==> src/rtl/uart_pkg.sv <==
// ---------------------------------------------------------------------------
// uart_pkg
// Shared definitions for the byte-wide UART transmitter:
//   - uart_state_e        : transmitter FSM states
//   - CLKS_PER_BIT_DEFAULT: 100 MHz / 115200 baud
//   - frame bit counts    : 8N1 frame and the optional parity frame
//   - even_parity()       : XOR-reduction of a data byte
// Optional feature macro: UART_TX_PARITY_EN (adds an even parity bit).
// ---------------------------------------------------------------------------
package uart_pkg;

    typedef enum logic [2:0] {
        ST_IDLE   = 3'd0,
        ST_START  = 3'd1,
        ST_DATA   = 3'd2,
        ST_PARITY = 3'd3,
        ST_STOP   = 3'd4
    } uart_state_e;

    localparam int unsigned CLKS_PER_BIT_DEFAULT = 868;

    localparam int unsigned DATA_BITS         = 8;
    localparam int unsigned FRAME_BITS_8N1    = 10;
    localparam int unsigned FRAME_BITS_PARITY = 11;

    // Index of the final data bit; the DATA state leaves after this one.
    localparam logic [2:0] LAST_DATA_IDX = 3'(DATA_BITS - 1);

    // Even parity: the parity bit makes the total count of ones even.
    function automatic logic even_parity(input logic [7:0] b);
        return ^b;
    endfunction

endpackage : uart_pkg

==> src/rtl/uart_baud_gen.sv <==
// ---------------------------------------------------------------------------
// uart_baud_gen
// Bit-period counter. Counts 0..CLKS_PER_BIT-1 and wraps; bit_tick is high
// for the single cycle in which the count equals CLKS_PER_BIT-1, i.e. the
// final cycle of every serial bit.
// Ports:
//   clk      in  system clock
//   rst_n    in  asynchronous active-low reset
//   clear    in  hold the count at 0 (used while the transmitter is idle)
//   bit_tick out last cycle of the current bit period
// ---------------------------------------------------------------------------
module uart_baud_gen
    import uart_pkg::*;
#(
    parameter int unsigned CLKS_PER_BIT = CLKS_PER_BIT_DEFAULT
) (
    input  logic clk,
    input  logic rst_n,
    input  logic clear,
    output logic bit_tick
);

    // Width covers 0..CLKS_PER_BIT-1; never narrower than one bit.
    localparam int unsigned CW = (CLKS_PER_BIT > 1) ? $clog2(CLKS_PER_BIT) : 1;
    localparam logic [CW-1:0] CNT_LAST = CW'(CLKS_PER_BIT - 1);
    localparam logic [CW-1:0] CNT_ZERO = CW'(0);
    localparam logic [CW-1:0] CNT_ONE  = CW'(1);

    logic [CW-1:0] cnt_q;
    logic [CW-1:0] cnt_d;

    // Next count: cleared while idle, wraps at every bit boundary.
    always_comb begin
        cnt_d = cnt_q;
        if (clear) begin
            cnt_d = CNT_ZERO;
        end else if (cnt_q == CNT_LAST) begin
            cnt_d = CNT_ZERO;
        end else begin
            cnt_d = cnt_q + CNT_ONE;
        end
    end

    // Count register.
    always_ff @(posedge clk or negedge rst_n) begin
        if (!rst_n) begin
            cnt_q <= CNT_ZERO;
        end else begin
            cnt_q <= cnt_d;
        end
    end

    assign bit_tick = (cnt_q == CNT_LAST);

endmodule : uart_baud_gen

==> src/rtl/uart_byte_tx.sv <==
// ---------------------------------------------------------------------------
// uart_byte_tx
// Byte-wide UART transmitter. Accepts one byte per valid handshake while
// idle and shifts it out LSB first as an 8N1 frame (start, 8 data, stop).
// tx_done pulses for one cycle as the line returns to idle.
// Ports:
//   clk      in  system clock, rising edge
//   rst_n    in  asynchronous active-low reset
//   valid    in  data_in is offered for transmission (only looked at in idle)
//   data_in  in  byte to send, latched on acceptance
//   tx       out serial line, idle high (registered)
//   tx_done  out one-cycle pulse, frame fully sent (registered)
//   busy     out frame in progress (registered)
// Optional feature: define UART_TX_PARITY_EN to insert an even parity bit
// between the last data bit and the stop bit (11-bit frame).
// ---------------------------------------------------------------------------
module uart_byte_tx
    import uart_pkg::*;
#(
    parameter int unsigned CLKS_PER_BIT = CLKS_PER_BIT_DEFAULT
) (
    input  logic       clk,
    input  logic       rst_n,
    input  logic       valid,
    input  logic [7:0] data_in,
    output logic       tx,
    output logic       tx_done,
    output logic       busy
);

    uart_state_e state_q;
    uart_state_e state_d;
    logic [7:0]  shift_q;
    logic [7:0]  shift_d;
    logic [2:0]  idx_q;
    logic [2:0]  idx_d;
    logic        tx_q;
    logic        tx_d;
    logic        tx_done_q;
    logic        tx_done_d;
    logic        busy_q;
    logic        busy_d;
`ifdef UART_TX_PARITY_EN
    // Parity is captured at acceptance because the shift register is
    // consumed by the time the parity bit goes out.
    logic        parity_q;
    logic        parity_d;
`endif

    logic        bit_tick_s;
    logic        baud_clear_s;

    // Holding the counter clear in idle means the first bit period starts
    // counting from 0 in the cycle right after acceptance.
    assign baud_clear_s = (state_q == ST_IDLE);

    uart_baud_gen #(
        .CLKS_PER_BIT (CLKS_PER_BIT)
    ) u_baud_gen (
        .clk      (clk),
        .rst_n    (rst_n),
        .clear    (baud_clear_s),
        .bit_tick (bit_tick_s)
    );

    // Next-state and next-output logic. Outputs are computed one cycle
    // ahead so that the registered tx/busy/tx_done change on the same edge
    // as the state they describe.
    always_comb begin
        state_d   = state_q;
        shift_d   = shift_q;
        idx_d     = idx_q;
        tx_d      = tx_q;
        busy_d    = busy_q;
        tx_done_d = 1'b0;
`ifdef UART_TX_PARITY_EN
        parity_d  = parity_q;
`endif

        case (state_q)
            ST_IDLE: begin
                tx_d   = 1'b1;
                busy_d = 1'b0;
                // valid is only sampled here. The edge that finishes the
                // stop bit (and raises tx_done) is still in STOP, so a
                // stale valid held across that edge cannot restart a frame.
                if (valid) begin
                    shift_d = data_in;
                    idx_d   = 3'd0;
`ifdef UART_TX_PARITY_EN
                    parity_d = even_parity(data_in);
`endif
                    state_d = ST_START;
                    tx_d    = 1'b0;
                    busy_d  = 1'b1;
                end else begin
                    state_d = ST_IDLE;
                end
            end

            ST_START: begin
                if (bit_tick_s) begin
                    state_d = ST_DATA;
                    tx_d    = shift_q[0];
                end else begin
                    tx_d    = 1'b0;
                end
            end

            ST_DATA: begin
                if (bit_tick_s) begin
                    shift_d = {1'b0, shift_q[7:1]};
                    idx_d   = idx_q + 3'd1;
                    if (idx_q == LAST_DATA_IDX) begin
`ifdef UART_TX_PARITY_EN
                        state_d = ST_PARITY;
                        tx_d    = parity_q;
`else
                        state_d = ST_STOP;
                        tx_d    = 1'b1;
`endif
                    end else begin
                        // Next data bit is the one about to reach bit 0.
                        tx_d    = shift_q[1];
                    end
                end else begin
                    tx_d = shift_q[0];
                end
            end

`ifdef UART_TX_PARITY_EN
            ST_PARITY: begin
                if (bit_tick_s) begin
                    state_d = ST_STOP;
                    tx_d    = 1'b1;
                end else begin
                    tx_d    = parity_q;
                end
            end
`endif

            ST_STOP: begin
                if (bit_tick_s) begin
                    state_d   = ST_IDLE;
                    tx_d      = 1'b1;
                    busy_d    = 1'b0;
                    tx_done_d = 1'b1;
                end else begin
                    tx_d      = 1'b1;
                end
            end

            default: begin
                // Unreachable encodings recover to a quiet idle line.
                state_d = ST_IDLE;
                tx_d    = 1'b1;
                busy_d  = 1'b0;
            end
        endcase
    end

    // FSM and output registers; reset drives the line idle-high at once.
    always_ff @(posedge clk or negedge rst_n) begin
        if (!rst_n) begin
            state_q   <= ST_IDLE;
            shift_q   <= 8'h00;
            idx_q     <= 3'd0;
            tx_q      <= 1'b1;
            tx_done_q <= 1'b0;
            busy_q    <= 1'b0;
`ifdef UART_TX_PARITY_EN
            parity_q  <= 1'b0;
`endif
        end else begin
            state_q   <= state_d;
            shift_q   <= shift_d;
            idx_q     <= idx_d;
            tx_q      <= tx_d;
            tx_done_q <= tx_done_d;
            busy_q    <= busy_d;
`ifdef UART_TX_PARITY_EN
            parity_q  <= parity_d;
`endif
        end
    end

    assign tx      = tx_q;
    assign tx_done = tx_done_q;
    assign busy    = busy_q;

endmodule : uart_byte_tx

==> config.mk <==
export PLATFORM = asap7
export DESIGN_NAME = uart_byte_tx
export DESIGN_NICKNAME = d
export VERILOG_FILES = /design/src/rtl/uart_pkg.sv /design/src/rtl/uart_baud_gen.sv /design/src/rtl/uart_byte_tx.sv
export SDC_FILE = /design/constraint.sdc
export NUM_CORES = 1
export LEC_CHECK = 0
export BUFFER_PORTS_ARGS = -buffer_cell BUFx2_ASAP7_75t_R
export CORE_MARGIN = 1
export CORE_UTILIZATION = 30
export CORNER = BC
export DETAILED_ROUTE_END_ITERATION = 12
export GPL_ROUTABILITY_DRIVEN = 0
export PLACE_DENSITY = 0.59
export SYNTH_ARGS = -nofsm -noshare
export SYNTH_HDL_FRONTEND = slang
export SYNTH_HIERARCHICAL = 1
export SYNTH_MINIMUM_KEEP_SIZE = 0
export SYNTH_SLANG_ARGS = --single-unit
==> constraint.sdc <==
# times in ps, capacitances in fF
create_clock -name clk -period 230 [get_ports clk]
set_input_delay 23 -clock clk [delete_from_list [all_inputs] [get_ports clk]]
set_output_delay 23 -clock clk [all_outputs]
set_load 5 [all_outputs]
======== Word level (Yosys, flattened, before mapping) ========
Cells that the tools add are included.
storage, ports and cells
  bits in registers ....................... 27
  input port bits ......................... 11
  output and inout port bits .............. 3
  logic and storage cells ................. 50
cells by class
  add/sub/neg operators ................... 2
  equal/unequal tests ..................... 10
  multiplexer cells ....................... 24
  bitwise operators ....................... 1
  reduce and logical (&&, ||, !) cells .... 6
operator list
  cell                     number
  $mux W10                 2
  $mux W3                  6
  $mux W8                  2
  $pmux W8 S2              1
  $pmux W3 S4              1
  $add A10 B1 Y10 const B  1
  $eq A10 B10 Y1 const B   1
  $ne A2 B2 Y1 const B     5
  $mux W1                  9
  $eq A3 B3 Y1 const B     2
  $pmux W1 S3              2
  $pmux W3 S2              1
  $reduce_and A4 Y1        1
  $add A3 B1 Y3 const B    1
  $eq A3 B1 Y1 const B     1
  $eq A3 B2 Y1 const B     1
  $logic_not A3 Y1         1
  $reduce_and A3 Y1        1
  $reduce_and A2 Y1        1
  $reduce_bool A2 Y1       1
  $reduce_or A2 Y1         1
  $not A1 Y1               1

======== Logic depth before layout (Yosys ltp) ========
Gate-level depths: netlist (run 1).
  word-level depth ........................ 4
  mapped depth ............................ 9
  depth with buffers taken out ............ 7

======== Hierarchy ========
Netlist (run 1), hierarchy kept.
by module, submodules not included
  module         instances  cells an instance  area each (um^2)  sequential area each (um^2)
  uart_byte_tx   1          103                14.274            6.444
  uart_baud_gen  1          55                 8.865             3.791

======== Worst setup path after synthesis (run 1) ========
Ideal clock, no wire load.
  kind .................................... flip-flop to flip-flop
  start point ............................. register u_baud_gen.cnt_q[1]
  end point ............................... register tx_q (netlist: tx)
  data arrival time ....................... 207.6 ps
  setup slack ............................. 7.4 ps
  cell stages (with the launch flop) ...... 10
  path buffers ............................ 2
  period minus slack after synthesis ...... 222.6 ps
  cells stage by stage .................... DFFASRHQNx1 -> BUFx6f -> OR4x2 -> INVx1 -> AND4x1 -> BUFx2 -> INVx1 -> OR3x1 -> AO21x1 -> NAND2x1
on the way
  word-level cells in the longest chain between the ends .. 3
  elaborated cells between the ends (all ways) .. 4
  those cells by class .................... eq/ne: 1; mux: 3
RTL lines
  what                               line                                      text
  start: declaration                 uart_baud_gen.sv:29                       logic [CW-1:0] cnt_q;
  start signal: assignment           uart_baud_gen.sv:49                       cnt_q <= cnt_d;
  $eq A10 B10 Y1 (*)                 uart_baud_gen.sv:53                       assign bit_tick = (cnt_q == CNT_LAST);
  net bit_tick_s                     uart_byte_tx.sv:50                        logic bit_tick_s;
  $mux W1, on equally long branches  uart_byte_tx.sv:102, uart_byte_tx.sv:111
  $pmux W1 S3 (*)                    uart_byte_tx.sv:80                        case (state_q)
  net tx_d                           uart_byte_tx.sv:38                        logic tx_d;
  end signal: assignment             uart_byte_tx.sv:178                       tx_q <= tx_d;
  end: declaration                   uart_byte_tx.sv:37                        logic tx_q;
Mark *: on every way through the listed nets, which the timed path passes. The rest lies on a longest branch.
A chain may end at the register's enable or synchronous reset.

======== Worst setup path after layout (run 1) ========
  start point ............................. register u_baud_gen.cnt_q[9]
  end point ............................... register shift_q[7]
on the way
  word-level cells in the longest chain between the ends .. 3
RTL lines
  what                                line                 text
  $eq A10 B10 Y1                      uart_baud_gen.sv:53
  net bit_tick_s                      uart_byte_tx.sv:50
  $ne A2 B2 Y1 (no source line)       -
  $reduce_and A3 Y1 (no source line)  -
  end signal: assignment              uart_byte_tx.sv:176  shift_q <= shift_d;
  end: declaration                    uart_byte_tx.sv:33   logic [7:0] shift_q;
The timed path passes the listed nets, and every way through them passes these cells.

==> results of run 1 <==
[repair_timing]
action | 4_1_cts | 5_1_grt
hold buffers | 2 | 0
gates resized for setup | 0 | 0
setup buffers | 0 | 0
endpoints found under the hold margin | 27 | 0
[registers in the layout, indices dropped and copies added, names as in the netlist]
name / flops
idx_q: 3
u_baud_gen/cnt_q: 10
state_q: 3
busy: 1
tx_done: 1
tx: 1
shift_q: 8
[routing by layer]
metal | global-route usage (%) | up-vias
M7 | 0 | -
M4 | 1.070 | 9
M2 | 10.44 | 856
M6 | 0 | 0
M1 | - | 600
M5 | 1.333 | 0
M3 | 8.269 | 42
[through the flow]
stage | cells | setup slack [ps]
after global routing | 263 | 25.29
after global placement | 257 | 34.58
after floorplan | 183 | 7.433
after CTS | 263 | 29.46
after detailed placement | 257 | 32.74
final | 263 | 29.71
[layout by cell type (no fill, tap or decap), types with 2 or more instances in the layout]
| master | synthesis | layout |
|---|---|---|
| AO21x1 | 7 | 7 |
| NOR3x1 | 3 | 3 |
| OA21x2 | 4 | 4 |
| AO31x2 | 2 | 2 |
| AND3x1 | 7 | 7 |
| AND2x4 | 2 | 2 |
| AND2x2 | 3 | 3 |
| NAND2x1 | 6 | 6 |
| OA211x2 | 9 | 9 |
| OR3x1 | 13 | 13 |
| AND4x1 | 6 | 6 |
| NOR2x1 | 8 | 8 |
| DFFASRHQNx1 | 27 | 27 |
| AOI21x1 | 10 | 10 |
| INVx1 | 21 | 21 |
| OR5x1 | 2 | 2 |
| TIEHIx1 | 2 | 27 |
| OAI21x1 | 4 | 4 |
| BUFx2 | 3 | 19 |
| OR4x2 | 2 | 2 |
| AO221x1 | 2 | 2 |
| BUFx3 | 3 | 6 |
[final timing paths]
kind / startpoint / to / slack (ps) / depth (start not counted)
max: u_baud_gen/cnt_q[9] / shift_q[7] / 30 / 6
min: valid / shift_q[7] / 3 / 2
max reg2reg: u_baud_gen/cnt_q[9] / shift_q[7] / 30 / 6
min reg2reg: shift_q[6] / shift_q[6] / 40 / 1
max in group asynchronous: rst_n / tx / 184 / 2
min in group asynchronous: rst_n / u_baud_gen/cnt_q[7] / 5 / 2
[worst max-delay path, delay by kind of cell, from the launching register on]
kind	cells	cell delay, ps
flip-flops	1	55
AND/OR/NAND/NOR	2	48
buffers and inverters	2	30
AO/OA/AOI/OAI	2	64
[final cells by class]
cell class                 instances  area, µm²  share of cell area (%)
sequential                        27      10.24                   37.78
timing repair buffer              22      1.764                   6.512
tie                               27      1.181                   4.360
tap                               64      1.866                   6.889
multi-input combinational         98      10.83                   39.99
clock buffer                       4     0.2916                   1.076
inverter                          21     0.9185                   3.391
[cells by family after synthesis]
family	share of synthesized area, %
flops	44.23
xor+xnor	1.449
buf+inv	8.570
simple gates	24.64
compound gates	20.73
other cells	0.3781
[power groups by stage]
stage               Clock [W]  Sequential (W)  Combinational [W]
global placement            0        0.000225           0.000135
CTS                 0.0000781        0.000221           0.000137
detailed placement          0        0.000226           0.000136
global route        0.0000814        0.000224           0.000143
floorplan                   0        0.000219           0.000125
finish              0.0000754        0.000221           0.000136
==> impl_metrics.yaml, run 1 <==
outcome:
  status: "complete, no violations"
global_route:
  grt_start_max_net_pins: 28
  grt_pass1_wl_um: 634
  grt_usage_pct: 4.321
  overflow: 0
  grt_pass1_vias: 1443
routing:
  top_layer: "M5"
  ant_nets: 0
  first_iter_violations: 30
  route.m4.wl_um: 19
  route.m3.wl_um: 181
  drcViolationCount: 0
  wl_per_cell_um: 1.445
  vias: 1507
  wl_um: 380
  m2_length_um: 170
  firstDrtPassIters: 3
  vias_per_cell: 5.730
layout:
  n_antenna_cell: 0
  fin_util_pct: 35.84
  final_cell_area_um2: 27.09
  nNetsFinal: 211
  nFillCells: 403
  drive_above_1_share_pct: 26.63
  areaGrowthSynthToFinish_pct: 17.08
sta:
  worst_pin_slew_ps: 90.75
  fmax_ghz: 4.993
  rsz0062_at_grt: "false"
  whs_ps: 2.649
  finalSetupViolations: 0
  maxSlewViolCount: 0
  min_period_ps: 200.3
  timing.final.crit_share_pct: 87.08
  fin_tns_setup_ps: 0
  skew_ps: 4.477
  hold_viol: 0
  slew_headroom_pct: 71.64
clock_tree:
  clock-root-buffer: "BUFx2"
  clkTransAtPathRegs_ps: 34
  cts_tree: "done"
  numCtsBuffers: 3
  clk_latency_ps: 38
  clk_path_buf_depth: 2
  cts.sinks: 27
  h-tree-depth: 1
floorplanning:
  pin_count: 14
  die_x_um: 10.78
  row_count: 32
  start_util_pct: 30.61
  core-area_um2: 75.58
  die_area_um2: 116.3
  die_y_um: 10.78
worst_setup_path:
  crit_chain: "INVx1, AND4x1, AND4x1, BUFx3, AOI21x1, AO32x1"
  startpoint_type: "flop"
  critical_path_class: "reg -> reg"
  path_common_cell: "AND4x1"
  slowest_delay_ps: 55
  worstSetupEndpointType: "flop"
  worstPathArrival_ps: 236
  cp_slowest_cell: "DFFASRHQNx1"
  cp_max_fo: 10
  cp.required_ps: 265
synth:
  synth_ff_type: "DFFASRHQNx1"
  ys_seq_area_share_pct: 44.23
  syn_avg_cell_area_um2: 0.1464
  yosys.cell_count.top_type: "DFFASRHQNx1"
  synth_area_leaders: "DFFASRHQNx1 44%, AOI21x1 5.0%, OR3x1 4.9%, OA211x2 4.5%, INVx1 4.0%"
  syn_area_um2: 23.14
  synth_seq_cells: 27
  synth_top_area_share_pct: 44.23
  synthArstFlopShare_pct: 100.0
  yosysTopAreaCell: "DFFASRHQNx1"
  synthTopCellsByCount: "27 x DFFASRHQNx1, 21 x INVx1, 13 x OR3x1"
  ys_warn_count: 33
  netlist-cell-type-count: 31
  syn_inst: 158
pwr:
  power_density_nw_per_um2: 15970
  p_sw_w: 0.0001564
  seqPwrFrac_pct: 51.1
  swShare_pct: 36.15
  p_int_w: 0.0002763
  vdd_drop_max_v: 0.004475
  p_clk_share_pct: 17.4
  total_power_w: 0.0004327
  p_comb_share_pct: 31.4
  p_leak_nw: 12.91
placement:
  postPlaceCellArea_um2: 26.65
  hpwl_um: 285.6
  port-buffer-count: 13
worst_hold_path:
  hp-class: "in -> reg"
run:
  maxCapViolations: 0
Power figures use the tool's default switching activity.
==> run 2, diff against run 1 <==
--- a/config.mk
+++ b/config.mk
@@ -11,7 +11,7 @@
 export CORNER = BC
 export DETAILED_ROUTE_END_ITERATION = 12
 export GPL_ROUTABILITY_DRIVEN = 0
-export PLACE_DENSITY = 0.59
+export PLACE_DENSITY = 0.58
 export SYNTH_ARGS = -nofsm -noshare
 export SYNTH_HDL_FRONTEND = slang
 export SYNTH_HIERARCHICAL = 1
==> constraint.sdc (replaced) <==
# times in ps, capacitances in fF
create_clock -name clk -period 230 [get_ports clk]
set_input_delay 11.5 -clock clk [delete_from_list [all_inputs] [get_ports clk]]
set_output_delay 11.5 -clock clk [all_outputs]
set_load 5 [all_outputs]
==> run 2 against run 1 <==
Power up 7.7%. Sequential share of layout area down 1.5 points. First-iteration DRC count down 10%. Critical path depth up 1. Critical endpoint unchanged. Flip-flop and latch count unchanged. Non-clock buffer count up 14.
==> impl_metrics.yaml, run 2 (same netlist as run 1, synthesis figures left out) <==
floorplanning:
  die_x_um: 10.78
  die_y_um: 10.78
  start_util_pct: 30.61
  pin_count: 14
  core-area_um2: 75.58
  row_count: 32
  die_area_um2: 116.3
pwr:
  power_density_nw_per_um2: 16520
  p_leak_nw: 13.59
  seqPwrFrac_pct: 47.2
  swShare_pct: 34.37
  p_comb_share_pct: 30.9
  p_sw_w: 0.0001602
  p_clk_share_pct: 21.9
  vdd_drop_max_v: 0.004015
  p_int_w: 0.0003059
global_route:
  m3_usage_pct: 8.324
  grt_start_max_net_pins: 27
  grt_pass1_wl_um: 677
  m4_usage_pct: 0.8200
  overflow: 0
  grt-busiest-layer: "M2"
  grt_usage_pct: 4.557
  grt_pass1_vias: 1484
  use_m2_pct: 11.56
worst_hold_path:
  hp-class: "in -> reg"
  min_path_cells: 3
layout:
  final_cell_mix: "31 x BUFx2, 27 x DFFASRHQNx1, 27 x TIEHIx1"
  largest_reg_flops: 10
  multi_input_area_um2: 10.83
  reg_top3: "u_baud_gen/cnt_q (10), shift_q (8)"
  regArea_um2: 10.24
  drive_above_1_share_pct: 31.46
  largest-register: "u_baud_gen/cnt_q"
  n_antenna_cell: 0
  areaGrowthSynthToFinish_pct: 21.99
  nNetsFinal: 225
  final_common_cell: "BUFx2"
  nFillCells: 374
worst_setup_path:
  worstSetupEndpointType: "flop"
  cp_max_fo: 10
  cp.required_ps: 269
  r2r_slack_ps: 18
  critical_path_class: "reg -> reg"
  worstPathArrival_ps: 251
  startpoint_type: "flop"
  worst-r2r-cell-count: 7
routing:
  firstDrtPassIters: 2
  drcViolationCount: 0
  wl_per_cell_um: 1.458
  vias: 1641
  first_iter_violations: 27
  vias_per_cell: 5.924
  ant_nets: 0
  wl_um: 404
sta:
  rsz0062_at_grt: "false"
  skew_ps: 5.370
  worst_pin_slew_ps: 85.32
  timing.final.crit_share_pct: 92.25
  fmax_ghz: 4.713
  min_period_ps: 212.2
  finalSetupViolations: 0
  hold_viol: 0
  fin_tns_setup_ps: 0
  maxSlewViolCount: 0
  whs_ps: 1.310
  slew_headroom_pct: 73.34
placement:
  port-buffer-count: 13
  hpwl_um: 287.1
clock_tree:
  cts_setup_buffers: 0
  cts.sinks: 27
  cts_tree: "done"
  clock-root-buffer: "BUFx2"
  numCtsBuffers: 3
  h-tree-depth: 1
  clk_path_buf_depth: 2
  postCtsResizedCells: 0
  clk_latency_ps: 39
  clkTransAtPathRegs_ps: 35
  holdBufCountCts: 15
run:
  maxCapViolations: 0
outcome:
  status: "complete, no violations"
-- run 2: cell count changes in the layout (fill, tap and decap cells not counted) --
cell and change:
BUFx12 +1, BUFx2 +12, BUFx3 +2, BUFx6f -1
-- run 2: power groups by stage --
stage / registers (W) / logic, W / clock network [W]
floorplan: 0.000219 / 0.000125 / 0
CTS: 0.000220 / 0.000145 / 0.000105
global placement: 0.000224 / 0.000137 / 0
detailed placement: 0.000225 / 0.000137 / 0
global route: 0.000223 / 0.000151 / 0.000108
finish: 0.000220 / 0.000144 / 0.000102
-- run 2: area by class of cell --
cell class / instances / area share [%]
Sequential cell: 27 / 36.26
Clock buffer: 4 / 1.601
Tie cell: 27 / 4.184
Multi-Input combinational cell: 98 / 38.38
Inverter: 21 / 3.254
Timing Repair Buffer: 36 / 9.711
Tap cell: 64 / 6.612
-- run 2: through the flow --
step	instances	worst slack (ps)	instance area [µm²]	utilization [%]	total power [W]
2_1_floorplan	183	7.433	24.23	-	0.0003447
5_1_grt	277	14.30	28.23	37.35	0.0004823
4_1_cts	277	18.85	28.23	37.35	0.0004697
6_report	277	17.83	28.23	37.35	0.0004662
3_3_place_gp	258	35.35	26.68	35.30	0.0003613
3_5_place_dp	258	33.09	26.68	35.30	0.0003622
-- run 2: worst max-delay path, stage by stage, from the launching register on --
cell,delay (ps)
DFFASRHQNx1,56
INVx1,10
AND4x1,22
AND4x1,26
BUFx3,21
AOI21x1,30
AO32x1,33
BUFx2,14
-- run 2: worst paths after layout --
| check | startpoint | to |
|---|---|---|
| min reg2reg | shift_q[6] | shift_q[6] |
| max | u_baud_gen/cnt_q[9] | shift_q[7] |
| min | valid | shift_q[7] |
| max reg2reg | u_baud_gen/cnt_q[9] | shift_q[7] |
| min in group asynchronous | rst_n | tx |
| max in group asynchronous | rst_n | state_q[1] |
-- run 2: layer usage --
layer  routed length [µm]  vias up
M1                      -      628
M2                    183      938
M3                    187       66
M4                     20        9
M5                     12        0
M6                      0        0
M7                      0        -
